===== src/rtl/al_spi_memory_slave_if.sv =====
// al_spi_memory_slave_if: split write / read-address / read-data memory handshake.
interface al_spi_memory_slave_if;
  logic [5:0]  m_mem_waddr;
  logic [31:0] m_mem_wdata;
  logic        m_mem_wvalid;
  logic        m_mem_wready;
  logic [5:0]  m_mem_araddr;
  logic        m_mem_arvalid;
  logic        m_mem_arready;
  logic [31:0] m_mem_rdata;
  logic        m_mem_rvalid;
  logic        m_mem_rready;
  modport master (
    output m_mem_waddr, m_mem_wdata, m_mem_wvalid, m_mem_araddr, m_mem_arvalid, m_mem_rready,
    input  m_mem_wready, m_mem_arready, m_mem_rdata, m_mem_rvalid
  );
  modport slave (
    input  m_mem_waddr, m_mem_wdata, m_mem_wvalid, m_mem_araddr, m_mem_arvalid, m_mem_rready,
    output m_mem_wready, m_mem_arready, m_mem_rdata, m_mem_rvalid
  );
endinterface


===== src/rtl/al_spi_memory_slave.sv =====
// al_spi_memory_slave: oversampled SPI mode-0 responder bridging to a 64x32 memory handshake.
// Define AL_SPI_SLAVE_STATUS_EN to enable the 0x05 status-byte command.
module al_spi_memory_slave #(
  parameter int SYNC_STAGES = 2,
  parameter int READ_DUMMY  = 8
) (
  input  logic clk,
  input  logic rst_n,
  input  logic spi_sclk,
  input  logic spi_csn,
  input  logic spi_mosi,
  output logic spi_miso,
  output logic spi_miso_oe,
  al_spi_memory_slave_if.master mem,
  output logic err_overrun,
  output logic err_underrun
);
`ifdef AL_SPI_SLAVE_STATUS_EN
  localparam bit STAT_EN = 1'b1;
`else
  localparam bit STAT_EN = 1'b0;
`endif
  localparam int CW = $clog2(READ_DUMMY + 32);
  typedef enum logic [2:0] {ST_IDLE, ST_CMD, ST_ADDR, ST_RD_DUMMY, ST_WR, ST_RD, ST_IGNORE, ST_STATUS} state_t;
  state_t r_state, w_next;
  logic [SYNC_STAGES-1:0] r_sclk_sy, r_csn_sy, r_mosi_sy;
  logic r_sclk_d, r_rd, r_wvalid, r_arvalid, r_rwait, r_discard, r_want_ar, r_stat_done;
  logic w_sclk, w_csn, w_mosi, w_rise, w_fall, w_last, w_load, w_sload, w_take, w_wr_done, w_rdone, w_out, w_issue;
  logic [CW-1:0] r_cnt, w_lim;
  logic [31:0] r_sin, r_sout, r_wdata, w_word;
  logic [7:0] w_byte;
  logic [5:0] r_addr, r_waddr, r_araddr;
  assign w_sclk = r_sclk_sy[SYNC_STAGES-1];
  assign w_csn = r_csn_sy[SYNC_STAGES-1];
  assign w_mosi = r_mosi_sy[SYNC_STAGES-1];
  assign w_rise = w_sclk & ~r_sclk_d;
  assign w_fall = ~w_sclk & r_sclk_d;
  assign w_word = {r_sin[30:0], w_mosi};
  assign w_byte = w_word[7:0];
  assign w_lim = (r_state == ST_RD_DUMMY) ? CW'(READ_DUMMY - 1) :
                 (r_state == ST_WR || r_state == ST_RD) ? CW'(31) : CW'(7);
  assign w_last = w_rise & (r_cnt == w_lim);
  assign w_wr_done = (r_state == ST_WR) & w_last;
  // Word/byte start is the sclk fall after the last bit, so MISO is valid before the next rise
  assign w_load = (r_state == ST_RD) & w_fall & (r_cnt == '0) & ~w_csn;
  assign w_sload = (r_state == ST_STATUS) & w_fall & (r_cnt == '0) & ~w_csn;
  assign w_take = w_load & mem.m_mem_rvalid & ~r_discard;
  assign w_rdone = mem.m_mem_rvalid & (r_discard | w_load);
  assign w_out = r_arvalid | r_rwait;
  assign w_issue = r_want_ar & ~w_out & ~w_csn;
  assign mem.m_mem_rready = w_rdone;
  assign mem.m_mem_waddr = r_waddr;
  assign mem.m_mem_wdata = r_wdata;
  assign mem.m_mem_wvalid = r_wvalid;
  assign mem.m_mem_araddr = r_araddr;
  assign mem.m_mem_arvalid = r_arvalid;
  assign spi_miso = (r_state == ST_RD || r_state == ST_STATUS) ? r_sout[31] : 1'b1;
  assign spi_miso_oe = ~w_csn;
  always_comb begin
    w_next = r_state;
    case (r_state)
      ST_IDLE: w_next = ST_CMD;
      ST_CMD: if (w_last) w_next = (w_byte == 8'h02 || w_byte == 8'h03) ? ST_ADDR :
                                   (STAT_EN && w_byte == 8'h05) ? ST_STATUS : ST_IGNORE;
      ST_ADDR: if (w_last) w_next = r_rd ? ST_RD_DUMMY : ST_WR;
      ST_RD_DUMMY: if (w_last) w_next = ST_RD;
      default: w_next = r_state;
    endcase
    if (w_csn) w_next = ST_IDLE;
  end
  always_ff @(posedge clk or negedge rst_n)
    if (!rst_n) r_state <= ST_IDLE;
    else r_state <= w_next;
  always_ff @(posedge clk or negedge rst_n) begin
    if (!rst_n) begin
      r_sclk_sy <= '0;
      r_csn_sy <= '1;
      r_mosi_sy <= '0;
      r_sclk_d <= 1'b0;
      r_cnt <= '0;
      r_sin <= '0;
      r_sout <= '0;
      r_rd <= 1'b0;
      r_addr <= '0;
      r_waddr <= '0;
      r_wdata <= '0;
      r_wvalid <= 1'b0;
      r_araddr <= '0;
      r_arvalid <= 1'b0;
      r_rwait <= 1'b0;
      r_discard <= 1'b0;
      r_want_ar <= 1'b0;
      r_stat_done <= 1'b0;
      err_overrun <= 1'b0;
      err_underrun <= 1'b0;
    end else begin
      r_sclk_sy <= {r_sclk_sy[SYNC_STAGES-2:0], spi_sclk};
      r_csn_sy <= {r_csn_sy[SYNC_STAGES-2:0], spi_csn};
      r_mosi_sy <= {r_mosi_sy[SYNC_STAGES-2:0], spi_mosi};
      r_sclk_d <= w_sclk;
      if (w_rise) begin
        r_sin <= w_word;
        r_cnt <= w_last ? '0 : r_cnt + 1'b1;
      end
      if (r_state == ST_CMD && w_last) r_rd <= (w_byte == 8'h03);
      if (r_state == ST_ADDR && w_last) begin
        r_addr <= w_byte[7:2];
        r_want_ar <= r_rd;
      end
      if (w_wr_done) begin
        if (!r_wvalid || mem.m_mem_wready) begin
          r_wvalid <= 1'b1;
          r_waddr <= r_addr;
          r_wdata <= w_word;
        end else err_overrun <= 1'b1;
        r_addr <= r_addr + 6'd1;
      end else if (r_wvalid && mem.m_mem_wready) r_wvalid <= 1'b0;
      if (w_issue) begin
        r_arvalid <= 1'b1;
        r_araddr <= r_addr;
        r_addr <= r_addr + 6'd1;
        r_want_ar <= 1'b0;
      end else if (r_arvalid && mem.m_mem_arready) r_arvalid <= 1'b0;
      r_rwait <= (r_rwait & ~w_rdone) | (r_arvalid & mem.m_mem_arready);
      // A read still in flight after an abort or an underrun is drained and thrown away
      r_discard <= ~w_rdone & (r_discard | (w_out & (w_csn | (w_load & ~w_take))));
      if (w_load) begin
        r_sout <= w_take ? mem.m_mem_rdata : '1;
        err_underrun <= err_underrun | ~w_take;
        r_want_ar <= 1'b1;
      end else if (w_sload) r_sout <= {6'b0, err_overrun, err_underrun, 24'hFFFFFF};
      else if (w_fall) r_sout <= {r_sout[30:0], 1'b1};
      if (r_state == ST_STATUS && w_last) r_stat_done <= 1'b1;
      if (w_csn) begin
        r_cnt <= '0;
        r_addr <= '0;
        r_want_ar <= 1'b0;
        r_stat_done <= 1'b0;
        if (STAT_EN && r_stat_done) begin
          err_overrun <= 1'b0;
          err_underrun <= 1'b0;
        end
      end
    end
  end
endmodule


===== src/flat_wrapper.sv =====
// flat-port wrapper written by rule: the top's interface ports become plain ports
module al_spi_memory_slave_flat 
#(
  parameter int SYNC_STAGES = 2,
  parameter int READ_DUMMY  = 8
)
  (clk, rst_n, spi_sclk, spi_csn, spi_mosi, spi_miso, spi_miso_oe, err_overrun, err_underrun, mem_m_mem_waddr, mem_m_mem_wdata, mem_m_mem_wvalid, mem_m_mem_araddr, mem_m_mem_arvalid, mem_m_mem_rready, mem_m_mem_wready, mem_m_mem_arready, mem_m_mem_rdata, mem_m_mem_rvalid);
  al_spi_memory_slave_if mem_i ();
  input  logic clk;
  input  logic rst_n;
  input  logic spi_sclk;
  input  logic spi_csn;
  input  logic spi_mosi;
  output logic spi_miso;
  output logic spi_miso_oe;
  output logic err_overrun;
  output logic err_underrun;
  output wire logic [$bits(mem_i.m_mem_waddr)-1:0] mem_m_mem_waddr;
  output wire logic [$bits(mem_i.m_mem_wdata)-1:0] mem_m_mem_wdata;
  output wire logic [$bits(mem_i.m_mem_wvalid)-1:0] mem_m_mem_wvalid;
  output wire logic [$bits(mem_i.m_mem_araddr)-1:0] mem_m_mem_araddr;
  output wire logic [$bits(mem_i.m_mem_arvalid)-1:0] mem_m_mem_arvalid;
  output wire logic [$bits(mem_i.m_mem_rready)-1:0] mem_m_mem_rready;
  input wire logic [$bits(mem_i.m_mem_wready)-1:0] mem_m_mem_wready;
  input wire logic [$bits(mem_i.m_mem_arready)-1:0] mem_m_mem_arready;
  input wire logic [$bits(mem_i.m_mem_rdata)-1:0] mem_m_mem_rdata;
  input wire logic [$bits(mem_i.m_mem_rvalid)-1:0] mem_m_mem_rvalid;
  assign mem_m_mem_waddr = mem_i.m_mem_waddr;
  assign mem_m_mem_wdata = mem_i.m_mem_wdata;
  assign mem_m_mem_wvalid = mem_i.m_mem_wvalid;
  assign mem_m_mem_araddr = mem_i.m_mem_araddr;
  assign mem_m_mem_arvalid = mem_i.m_mem_arvalid;
  assign mem_m_mem_rready = mem_i.m_mem_rready;
  assign mem_i.m_mem_wready = mem_m_mem_wready;
  assign mem_i.m_mem_arready = mem_m_mem_arready;
  assign mem_i.m_mem_rdata = mem_m_mem_rdata;
  assign mem_i.m_mem_rvalid = mem_m_mem_rvalid;
  al_spi_memory_slave #(.SYNC_STAGES(SYNC_STAGES), .READ_DUMMY(READ_DUMMY)) u_core (.clk(clk), .rst_n(rst_n), .spi_sclk(spi_sclk), .spi_csn(spi_csn), .spi_mosi(spi_mosi), .spi_miso(spi_miso), .spi_miso_oe(spi_miso_oe), .mem(mem_i), .err_overrun(err_overrun), .err_underrun(err_underrun));
endmodule

===== config.mk =====
export PLATFORM = asap7
export DESIGN_NAME = al_spi_memory_slave_flat
export DESIGN_NICKNAME = d
export VERILOG_FILES = /design/src/rtl/al_spi_memory_slave_if.sv /design/src/rtl/al_spi_memory_slave.sv /design/src/flat_wrapper.sv
export SDC_FILE = /design/constraint.sdc
export NUM_CORES = 1
export LEC_CHECK = 0
export BUFFER_PORTS_ARGS = -buffer_cell BUFx2_ASAP7_75t_R
export CAP_MARGIN = 20
export CELL_PAD_IN_SITES_DETAIL_PLACEMENT = 1
export CELL_PAD_IN_SITES_GLOBAL_PLACEMENT = 1
export CORE_ASPECT_RATIO = 0.5
export CORE_MARGIN = 0.75
export CORE_UTILIZATION = 40
export CORNER = BC
export CTS_CLUSTER_DIAMETER = 8
export DETAILED_ROUTE_END_ITERATION = 7
export PLACE_DENSITY = 0.67
export SYNTH_ARGS = -nofsm -noshare
export SYNTH_HDL_FRONTEND = slang
export SYNTH_SLANG_ARGS = --single-unit

===== constraint.sdc =====
# times in ps, capacitances in fF
create_clock -name clk -period 290 [get_ports clk]
set_input_delay 72.5 -clock clk [delete_from_list [all_inputs] [get_ports clk]]
set_output_delay 72.5 -clock clk [all_outputs]
set_load 1 [all_outputs]

==> impl_metrics.tcl, run 1 <==
set metrics [dict create \
    status "completed" \
    multi_input_area_um2 35.59 \
    drv_slew 0 \
    htree_levels 4 \
    dr.first_iter.drc_count 180 \
    cts.clk_slew.worst_paths_ps 10 \
    slowest_delay_ps 44 \
    finClkSkew_ps 5.337 \
    ys_ff_latch 137 \
    p_switching_mw 0.5095 \
    rows 40 \
    path_cells "AND4x1, AND4x1, AND3x4, NAND2x2, AOI21x1, BUFx3" \
    p_sw_frac 0.2645 \
    area_delta_synth_final_pct 22.96 \
    crit_slowest_cell "DFFASRHQNx1" \
    cp_max_fo 3 \
    worst_slew_pin_slew_ps 137.0 \
    cts_sinks 137 \
    ys_seq_area_frac 0.5460 \
    seqPwrFrac 0.367 \
    drive_gt1_frac 0.2729 \
    report.final.setup_viol 0 \
    period_share 0.9928 \
    clockPowerShare 0.538 \
    drc 0 \
    cts_inserted_buffers 17 \
    required_ps 218 \
    die_h_um 12.40 \
    fin_nets 889 \
    p_leak_nw 59.96 \
    hold_ws_ps 12.16 \
    yosys_warnings 1 \
    port_buffers 90 \
    design_area_um2 117.0 \
    fillCellCount 1517 \
    n_antenna_cell 0 \
    grt_usage 0.08132 \
    endpoint_kind "output pin" \
    routed_via_density 6.780 \
    synth_area_um2 95.12 \
    pin_count 91 \
    initial_core_util 0.4047 \
    share_comb_of_total_power 0.096 \
    finalPower_mw 1.926 \
    rsz0062_at_grt "yes" \
    relSlewSlack 0.5718 \
    p_int_mw 1.417 \
    avgRoutedWirePerCell_um 1.931 \
    timing.final.crit_period_ps 287.9 \
    fmaxAchievable_mhz 3473 \
    hpwlAfterDp_um 1243 \
    crit_type "flip-flop to output pin" \
    startpoint_type "flip-flop" \
    final_cells 941 \
    coreArea_um2 235.0 \
    dp.cells 899 \
    grt_pass1_vias 6138 \
    drtAntennaViolNets 0 \
    num_vias 6380 \
    die_area_um2 289.1 \
    p_per_area_nw_per_um2 16470 \
    grt-ovfl-total 0 \
    arrival_ps 215 \
    peakVddDrop_v 0.007838 \
    yosysUniqueCellTypes 29 \
    cts_root_buffer "BUFx8" \
    hold_class "input pin to flip-flop" \
    clock_latency_ps 60 \
    avgSynthCellArea_um2 0.1549 \
    dr.pass1.iters 4 \
    place.gp.congestion 0.5269 \
    dieWidth_um 23.31 \
    cts_tree "done" \
    drv_cap 0 \
    postSynthCellCount 614 \
    totalWireLength_um 1817 \
    clk_path_buf_depth 2 \
    grt_start_max_net_pins 40 \
    regArea_um2 51.93 \
    cp_common_cell "AND4x1" \
    grt_pass1_wl_um 2994 \
    dpl_cell_area_um2 108.3 \
    finalHoldViolCount 0 \
]
## through the flow
step / setup TNS [ps] / utilization / setup slack [ps]
after floorplan: 0 / - / 46.19
after global placement: 0 / 0.4607 / 27.72
after detailed placement: 0 / 0.4607 / 22.40
after CTS: -0.3328 / 0.4965 / -0.3328
after global routing: -5.184 / 0.4976 / -5.184
final: 0 / 0.4976 / 2.074
## repair_timing
| item | CTS | global route |
|---|---|---|
| setup buffers | 8 | 3 |
| pin swaps | 2 | 2 |
| endpoints found under the setup margin | 1 | 1 |
| gates resized for setup | 4 | 0 |
| hold buffers | 0 | 0 |
## cell families after synthesis
kind of cell,synth area share
flip-flops,0.5460
other,0.0004598
buffers and inverters,0.08124
XOR/XNOR,0.001686
AO/OA/AOI/OAI,0.2339
AND/OR/NAND/NOR,0.1367
## cell usage after synthesis
cell	instances	area share
NOR2x1	7	0.0064
AOI22x1	6	0.0092
AOI211x1	1	0.0018
OAI22x1	3	0.0046
TIEHIx1	1	0.00046
BUFx6f	2	0.0031
NAND2x1	57	0.052
OA31x2	1	0.0023
AO32x1	5	0.0061
OA211x2	4	0.0049
AND2x4	1	0.0015
INVx2	3	0.0018
INVx1	94	0.043
AND4x1	4	0.0043
AO21x1	17	0.016
BUFx3	5	0.0046
OR3x1	14	0.013
OR2x2	5	0.0046
AOI21x1	43	0.053
DFFASRHQNx1	137	0.55
BUFx2	30	0.023
AND3x1	44	0.040
OR4x1	2	0.0021
OAI21x1	32	0.039
OA21x2	55	0.059
BUFx12f	2	0.0055
AO221x1	25	0.038
AND2x2	13	0.012
XOR2x2	1	0.0017
## flip-flops by register name, indices dropped and copies added (netlist names), 2 cells and up
| register | count |
|---|---|
| u_core.mem.m_mem_araddr | 6 |
| u_core.mem.m_mem_waddr | 6 |
| u_core.mem.m_mem_wdata | 32 |
| u_core.r_addr | 6 |
| u_core.r_cnt | 6 |
| u_core.r_csn_sy | 2 |
| u_core.r_mosi_sy | 2 |
| u_core.r_sclk_sy | 2 |
| u_core.r_sin | 31 |
| u_core.r_sout | 32 |
| u_core.r_state | 3 |
## cell usage in the layout (no fill, tap or decap), types with 4 or more instances in the layout
master / n
OA21x2: 55
DFFASRHQNx1: 137
OR3x1: 14
OA211x2: 4
BUFx12: 6
AND4x1: 4
NOR2x1: 7
AOI22x1: 6
AO32x1: 5
INVx1: 94
NAND2x1: 56
AO221x1: 25
BUFx3: 28
AOI21x1: 43
BUFx2: 91
AND3x1: 43
TIEHIx1: 137
BUFx16f: 16
OAI21x1: 32
AO21x1: 17
OR2x2: 5
AND2x2: 13
## worst max-delay path: cells and delay by family, from the launching register on
kind	cells	cell delay, ps
and+or+nand+nor	4	83
buffers and inverters	1	16
AOI/OAI and AO/OA	1	12
DFF	1	44
## final cells by class
cell class / instances / share of cell area
Timing Repair Buffer: 119 / 0.07953
Sequential cell: 137 / 0.4440
Clock inverter: 3 / 0.002119
Tap cell: 80 / 0.01995
Clock buffer: 28 / 0.06220
Inverter: 97 / 0.03665
Multi-Input combinational cell: 340 / 0.3043
Tie cell: 137 / 0.05123
## metal layers
| metal | track usage | up-vias | share of wire | wire length (um) |
|---|---|---|---|---|
| M7 | 0 | - | 0 | 0 |
| M6 | 0 | 0 | 0 | 0 |
| M5 | 0.02769 | 0 | 0.034 | 61 |
| M4 | 0.03000 | 81 | 0.072 | 131 |
| M3 | 0.1547 | 285 | 0.47 | 858 |
| M2 | 0.1903 | 3629 | 0.42 | 765 |
| M1 | - | 2385 | - | - |
## power by group through the flow
stage               logic (mW)  registers (mW)  clock network, mW
finish                   0.184           0.706               1.04
global route             0.196           0.713               1.07
CTS                      0.184           0.708               1.05
detailed placement       0.182           0.717                  0
global placement         0.179           0.717                  0
floorplan                0.148           0.699                  0
## path summary, 6_finish.rpt
kind	startpoint	endpoint	slack (ps)	cells after the start
worst max-delay path	u_core.r_cnt[0]	mem_m_mem_rready	2	6
worst min-delay path	spi_mosi	u_core.r_mosi_sy[0]	12	1
worst max register to register	u_core.r_cnt[3]	u_core.mem.m_mem_wdata[23]	10	7
worst min register to register	u_core.r_csn_sy[0]	u_core.r_csn_sy[1]	28	1
max in group asynchronous	rst_n	u_core.r_csn_sy[0]	180	2
min in group asynchronous	rst_n	u_core.mem.m_mem_wdata[29]	24	1
No activity file was read; power rests on OpenSTA's default activity.
==> run 2: changes to the inputs <==
ABC_AREA = 1   (was default)
HOLD_SLACK_MARGIN = 3.0   (was default)
PLACE_DENSITY = 0.76   (was 0.67)
==> impl_metrics.tcl, run 2 <==
set metrics [dict create \
    n_antenna_cell 0 \
    worst_slew_pin_slew_ps 147.4 \
    clk_path_buf_depth 2 \
    cts_hold_buffers 0 \
    cts_sinks 137 \
    pin_count 91 \
    synth_top_area_share 0.5065 \
    timing.final.crit_period_ps 280.6 \
    drive_gt1_frac 0.2267 \
    ys_ff_latch 137 \
    required_ps 218 \
    coreArea_um2 250.5 \
    fin_nets 993 \
    dr.first_iter.drc_count 187 \
    port_buffers 90 \
    cp_max_fo 3 \
    status "completed" \
    period_share 0.9677 \
    rsz0062_at_grt "no" \
    synth_area_leaders "DFFASRHQNx1 51%, NOR2x1 10%, AO21x1 6.1%, INVx1 5.6%, OAI21x1 5.3%" \
    drv_cap 0 \
    startpoint_type "flip-flop" \
    fmaxAchievable_mhz 3563 \
    cts_inserted_buffers 17 \
    report.final.setup_viol 0 \
    yosys_warnings 1 \
    grt_pass1_wl_um 3225 \
    synth_adder_area_share 0 \
    hold_ws_ps 12.80 \
    dr.pass1.iters 3 \
    hold_class "input pin to flip-flop" \
    avgRoutedWirePerCell_um 1.856 \
    drv_slew 0 \
    peakVddDrop_v 0.005786 \
    synth_xor_area_frac 0.007820 \
    num_vias 6746 \
    synth_flop_cell "DFFASRHQNx1" \
    grt_usage 0.08095 \
    synthArstFlopShare 1.000 \
    endpoint_kind "output pin" \
    fillCellCount 1642 \
    rows 41 \
    totalWireLength_um 1945 \
    synth_simple_gate_area_frac 0.1993 \
    synth_most_common_cell "DFFASRHQNx1" \
    clock_latency_ps 59 \
    drc 0 \
    place.gp.congestion 0.5351 \
    arrival_ps 208 \
    cts_root_buffer "BUFx8" \
    relSlewSlack 0.5395 \
    hpwlAfterDp_um 1377 \
    dieWidth_um 24.14 \
    cts.clk_slew.worst_paths_ps 10 \
    die_h_um 12.82 \
    yosysUniqueCellTypes 31 \
    slowest_delay_ps 42 \
    die_area_um2 309.6 \
    drtAntennaViolNets 0 \
    finalPower_mw 2.154 \
    initial_core_util 0.4094 \
    grt_start_max_net_pins 68 \
    ys_seq_area_frac 0.5065 \
    cts_tree "done" \
    grt_pass1_vias 6751 \
    grt-ovfl-total 0 \
    finalHoldViolCount 0 \
    yosysTopAreaCell "DFFASRHQNx1" \
    avgSynthCellArea_um2 0.1446 \
    synth_comb_area_leader "simple AND/OR/NAND/NOR gates" \
    synth_area_um2 102.5 \
    area_delta_synth_final_pct 22.24 \
    htree_levels 4 \
    p_per_area_nw_per_um2 17180 \
    tns_ps 0 \
    synth_compound_area_frac 0.1971 \
    crit_type "flip-flop to output pin" \
    crit_slowest_cell "DFFASRHQNx1" \
    final_cell_mix "137 x DFFASRHQNx1, 137 x TIEHIx1, 130 x INVx1" \
    routed_via_density 6.437 \
    path_cells "INVx1, NAND2x2, NOR2x1, NAND2x1, NOR2x2, OA21x2, BUFx2" \
    postSynthCellCount 709 \
    synth_commonest_cells "137 x DFFASRHQNx1, 131 x INVx1, 117 x NOR2x1" \
    p_leak_nw 59.94 \
    finClkSkew_ps 4.785 \
]
[run 2: cell types whose count changed in the layout (fill, tap and decap cells not counted), sizes merged, moves of 15 or more]
cell,before,now
NOR2,7,126
AO21,17,82
OA21,55,12
INV,100,140
AND3,44,13
AOI21,43,17
AO221,25,0
OAI22,3,25
OAI21,32,47
[run 2: worst paths after layout]
path                                      from                   endpoint  slack [ps]  cells after the start
min in group asynchronous                rst_n          u_core.r_sout[29]          30                      1
hold reg to reg            u_core.r_sclk_sy[0]        u_core.r_sclk_sy[1]          31                      1
setup / recovery               u_core.r_sclk_d           mem_m_mem_rready           9                      7
hold / removal                        spi_sclk        u_core.r_sclk_sy[0]          13                      1
max in group asynchronous                rst_n  u_core.mem.m_mem_waddr[0]         179                      2
setup reg to reg             u_core.r_state[1]  u_core.mem.m_mem_wdata[7]          32                      9
[run 2: cell type report]
type / instances / area, um2 / share of cell area
well taps: 82 / 2.391 / 0.01908
clock inverters: 6 / 0.8019 / 0.006398
clock buffers: 26 / 6.853 / 0.05467
multi-input cells: 403 / 41.51 / 0.3312
inverters: 135 / 6.022 / 0.04804
tie cells: 137 / 5.992 / 0.04781
repair buffers: 122 / 9.842 / 0.07852
flip-flops and latches: 137 / 51.93 / 0.4143
[run 2: what timing repair did]
action	in CTS	in global routing
pin swaps	0	1
endpoints found under the hold margin	0	0
setup endpoints to repair	1	1
gates resized for setup	1	0
setup buffers	8	7
[run 2: through the flow]
step                      instance area, um2  utilization  setup slack (ps)  cells
after global placement                 116.4       0.4646             40.76   1001
final                                  125.3       0.5004             9.368   1048
after CTS                              124.7       0.4980             1.705   1041
after global routing                   125.3       0.5004             1.292   1048
after detailed placement               116.4       0.4646             35.55   1001
after floorplan                        108.5            -             32.73    845
[run 2: routing by layer]
metal  wire length, um  global-route usage  vias up
M3                 977              0.1653      256
M1                   -                   -     2566
M5                  55             0.02461        0
M4                 127             0.02642       78
M7                   0                   0        -
M6                   0                   0        0
M2                 785              0.1807     3846
[run 2: kinds of logic (layout without fill, tap and decap cells)]
| group | count (synthesis) | after routing |
|---|---|---|
| AND/OR/NAND/NOR | 211 | 211 |
| AO/OA/AOI/OAI | 187 | 187 |
| buffers and inverters | 168 | 289 |
| flip-flops | 137 | 137 |
| XOR/XNOR | 5 | 5 |
| other | 1 | 137 |
[run 2: power by group]
group / leakage, nW / internal, mW / switching, mW
Clock: 7.22 / 0.678 / 0.347
Combinational: 37.7 / 0.175 / 0.252
Sequential: 15.0 / 0.629 / 0.0725
[run 2: worst max-delay path, delay by kind of cell, from the launching register on]
family | cells | cell delay [ps]
compound gates | 1 | 22
buf+inv | 2 | 30
flops | 1 | 42
simple gates | 4 | 53
==> run 3: changes to the inputs <==
PLACE_DENSITY = default   (was 0.76)
PLACE_DENSITY_LB_ADDON = 0.1   (was default)
SETUP_SLACK_MARGIN = 15.0   (was default)
SKIP_CTS_REPAIR_TIMING = 1   (was default)
==> impl_metrics.tcl, run 3 (same netlist as run 2, synthesis figures left out) <==
set metrics [dict create \
    status "completed" \
    finClkSkew_ps 7.445 \
    cts_sinks 137 \
    clk_path_buf_depth 2 \
    dieWidth_um 24.14 \
    num_vias 6766 \
    timing.final.crit_period_ps 276.8 \
    report.final.setup_viol 0 \
    grt_usage 0.08193 \
    rrSetupSlack_ps 27 \
    fillCellCount 1682 \
    peakVddDrop_v 0.007317 \
    hold_start "spi_mosi" \
    cts_inserted_buffers 17 \
    required_ps 218 \
    p_int_mw 1.493 \
    min_to "u_core.r_mosi_sy[0]" \
    tns_ps 0 \
    initial_core_util 0.4094 \
    final_cell_mix "137 x DFFASRHQNx1, 137 x TIEHIx1, 129 x INVx1" \
    relSlewSlack 0.2409 \
    dr.pass1.iters 4 \
    clockPowerShare 0.464 \
    fin_nets 1012 \
    grt_pass1_vias 6657 \
    crit_type "flip-flop to output pin" \
    rows 41 \
    slowest_delay_ps 52 \
    area_delta_synth_final_pct 23.65 \
    finalHoldViolCount 0 \
    crit_slowest_cell "DFFASRHQNx1" \
    grt-ovfl-total 0 \
    seqPwrFrac 0.322 \
    die_area_um2 309.6 \
    port_buffers 90 \
    reg2regPathDepth 12 \
    avgRoutedWirePerCell_um 1.846 \
    path_cells "AND4x2, NAND2x2, NOR2x2, OA21x2, BUFx3" \
    rsz0062_at_grt "yes" \
    p_leak_nw 61.99 \
    dr.first_iter.drc_count 127 \
    endpoint_kind "output pin" \
    place.gp.congestion 0.5273 \
    routed_via_density 6.341 \
    drtAntennaViolNets 0 \
    p_per_area_nw_per_um2 17100 \
    drive_gt1_frac 0.2467 \
    hold_depth 1 \
    drv_cap 0 \
    cp_max_fo 6 \
    period_share 0.9545 \
    p_sw_frac 0.3114 \
    path_delay_family "simple AND/OR/NAND/NOR gates" \
    htree_levels 4 \
    cts_root_buffer "BUFx8" \
    fmaxAchievable_mhz 3613 \
    coreArea_um2 250.5 \
    n_antenna_cell 0 \
    grt_pass1_wl_um 3235 \
    startpoint_type "flip-flop" \
    cts.clk_slew.worst_paths_ps 10 \
    setup_slack_ps 13.20 \
    pin_count 91 \
    r2r_end "u_core.mem.m_mem_wdata[0]" \
    grt_start_max_net_pins 68 \
    cts_tree "done" \
    worst_slew_pin_slew_ps 242.9 \
    drv_slew 0 \
    share_comb_of_total_power 0.213 \
    regArea_um2 51.93 \
    totalWireLength_um 1970 \
    utilization 0.5062 \
    die_h_um 12.82 \
    hpwlAfterDp_um 1389 \
    drc 0 \
    hold_ws_ps 11.05 \
    multi_input_area_um2 41.76 \
    hold_class "input pin to flip-flop" \
    rr_startpoint "u_core.r_state[2]" \
    place_ws_ps 34.57 \
    p_switching_mw 0.6749 \
    arrival_ps 204 \
    clock_latency_ps 62 \
    critPathBufInv 1 \
]
[run 3: cell count changes in the layout (fill, tap and decap cells not counted), sizes merged]
cell / delta
INV: +3
BUF: +17
CKINVDC: -1
[run 3: power by group through the flow]
stage          clock [mW]  sequential (mW)  combinational [mW]
2_1_floorplan           0            0.703               0.348
3_3_place_gp            0            0.716               0.405
3_5_place_dp            0            0.718               0.409
4_1_cts              1.02            0.708               0.411
5_1_grt              1.05            0.704               0.490
6_report             1.01            0.698               0.463
[run 3: through the flow]
| stage | power, mW | cells | cell area [um2] |
|---|---|---|---|
| 6_report | 2.168 | 1067 | 126.8 |
| 5_1_grt | 2.242 | 1067 | 126.8 |
| 4_1_cts | 2.139 | 1035 | 123.7 |
| 3_5_place_dp | 1.127 | 1003 | 116.4 |
| 3_3_place_gp | 1.121 | 1003 | 116.4 |
| 2_1_floorplan | 1.051 | 845 | 108.5 |
[run 3: per-layer routing]
layer | track usage | wire [um] | part of all wire
M3 | 0.1631 | 989 | 0.50
M7 | 0 | 0 | 0
M5 | 0.02447 | 52 | 0.026
M2 | 0.1866 | 818 | 0.42
M4 | 0.02842 | 110 | 0.056
M6 | 0 | 0 | 0
[run 3: how the worst max path moves through the flow]
| stage | from | to | slack, ps | cells past startpoint |
|---|---|---|---|---|
| floorplan | u_core.r_sclk_d | mem_m_mem_rready | 33 | 8 |
| global placement | u_core.r_state[2] | mem_m_mem_rready | 41 | 6 |
| detailed placement | u_core.r_state[2] | mem_m_mem_rready | 35 | 6 |
| CTS | u_core.r_state[2] | mem_m_mem_rready | -27 | 6 |
| global route | u_core.r_cnt[0] | mem_m_mem_rready | 3 | 5 |
| finish | u_core.r_cnt[0] | mem_m_mem_rready | 13 | 5 |
[run 3: final cells by class]
cell class | count | area share
multi-input cells | 403 | 0.3293
flip-flops and latches | 137 | 0.4096
repair buffers | 141 | 0.08947
well taps | 82 | 0.01886
tie cells | 137 | 0.04726
clock buffers | 24 | 0.05244
clock inverters | 8 | 0.005405
inverters | 135 | 0.04761
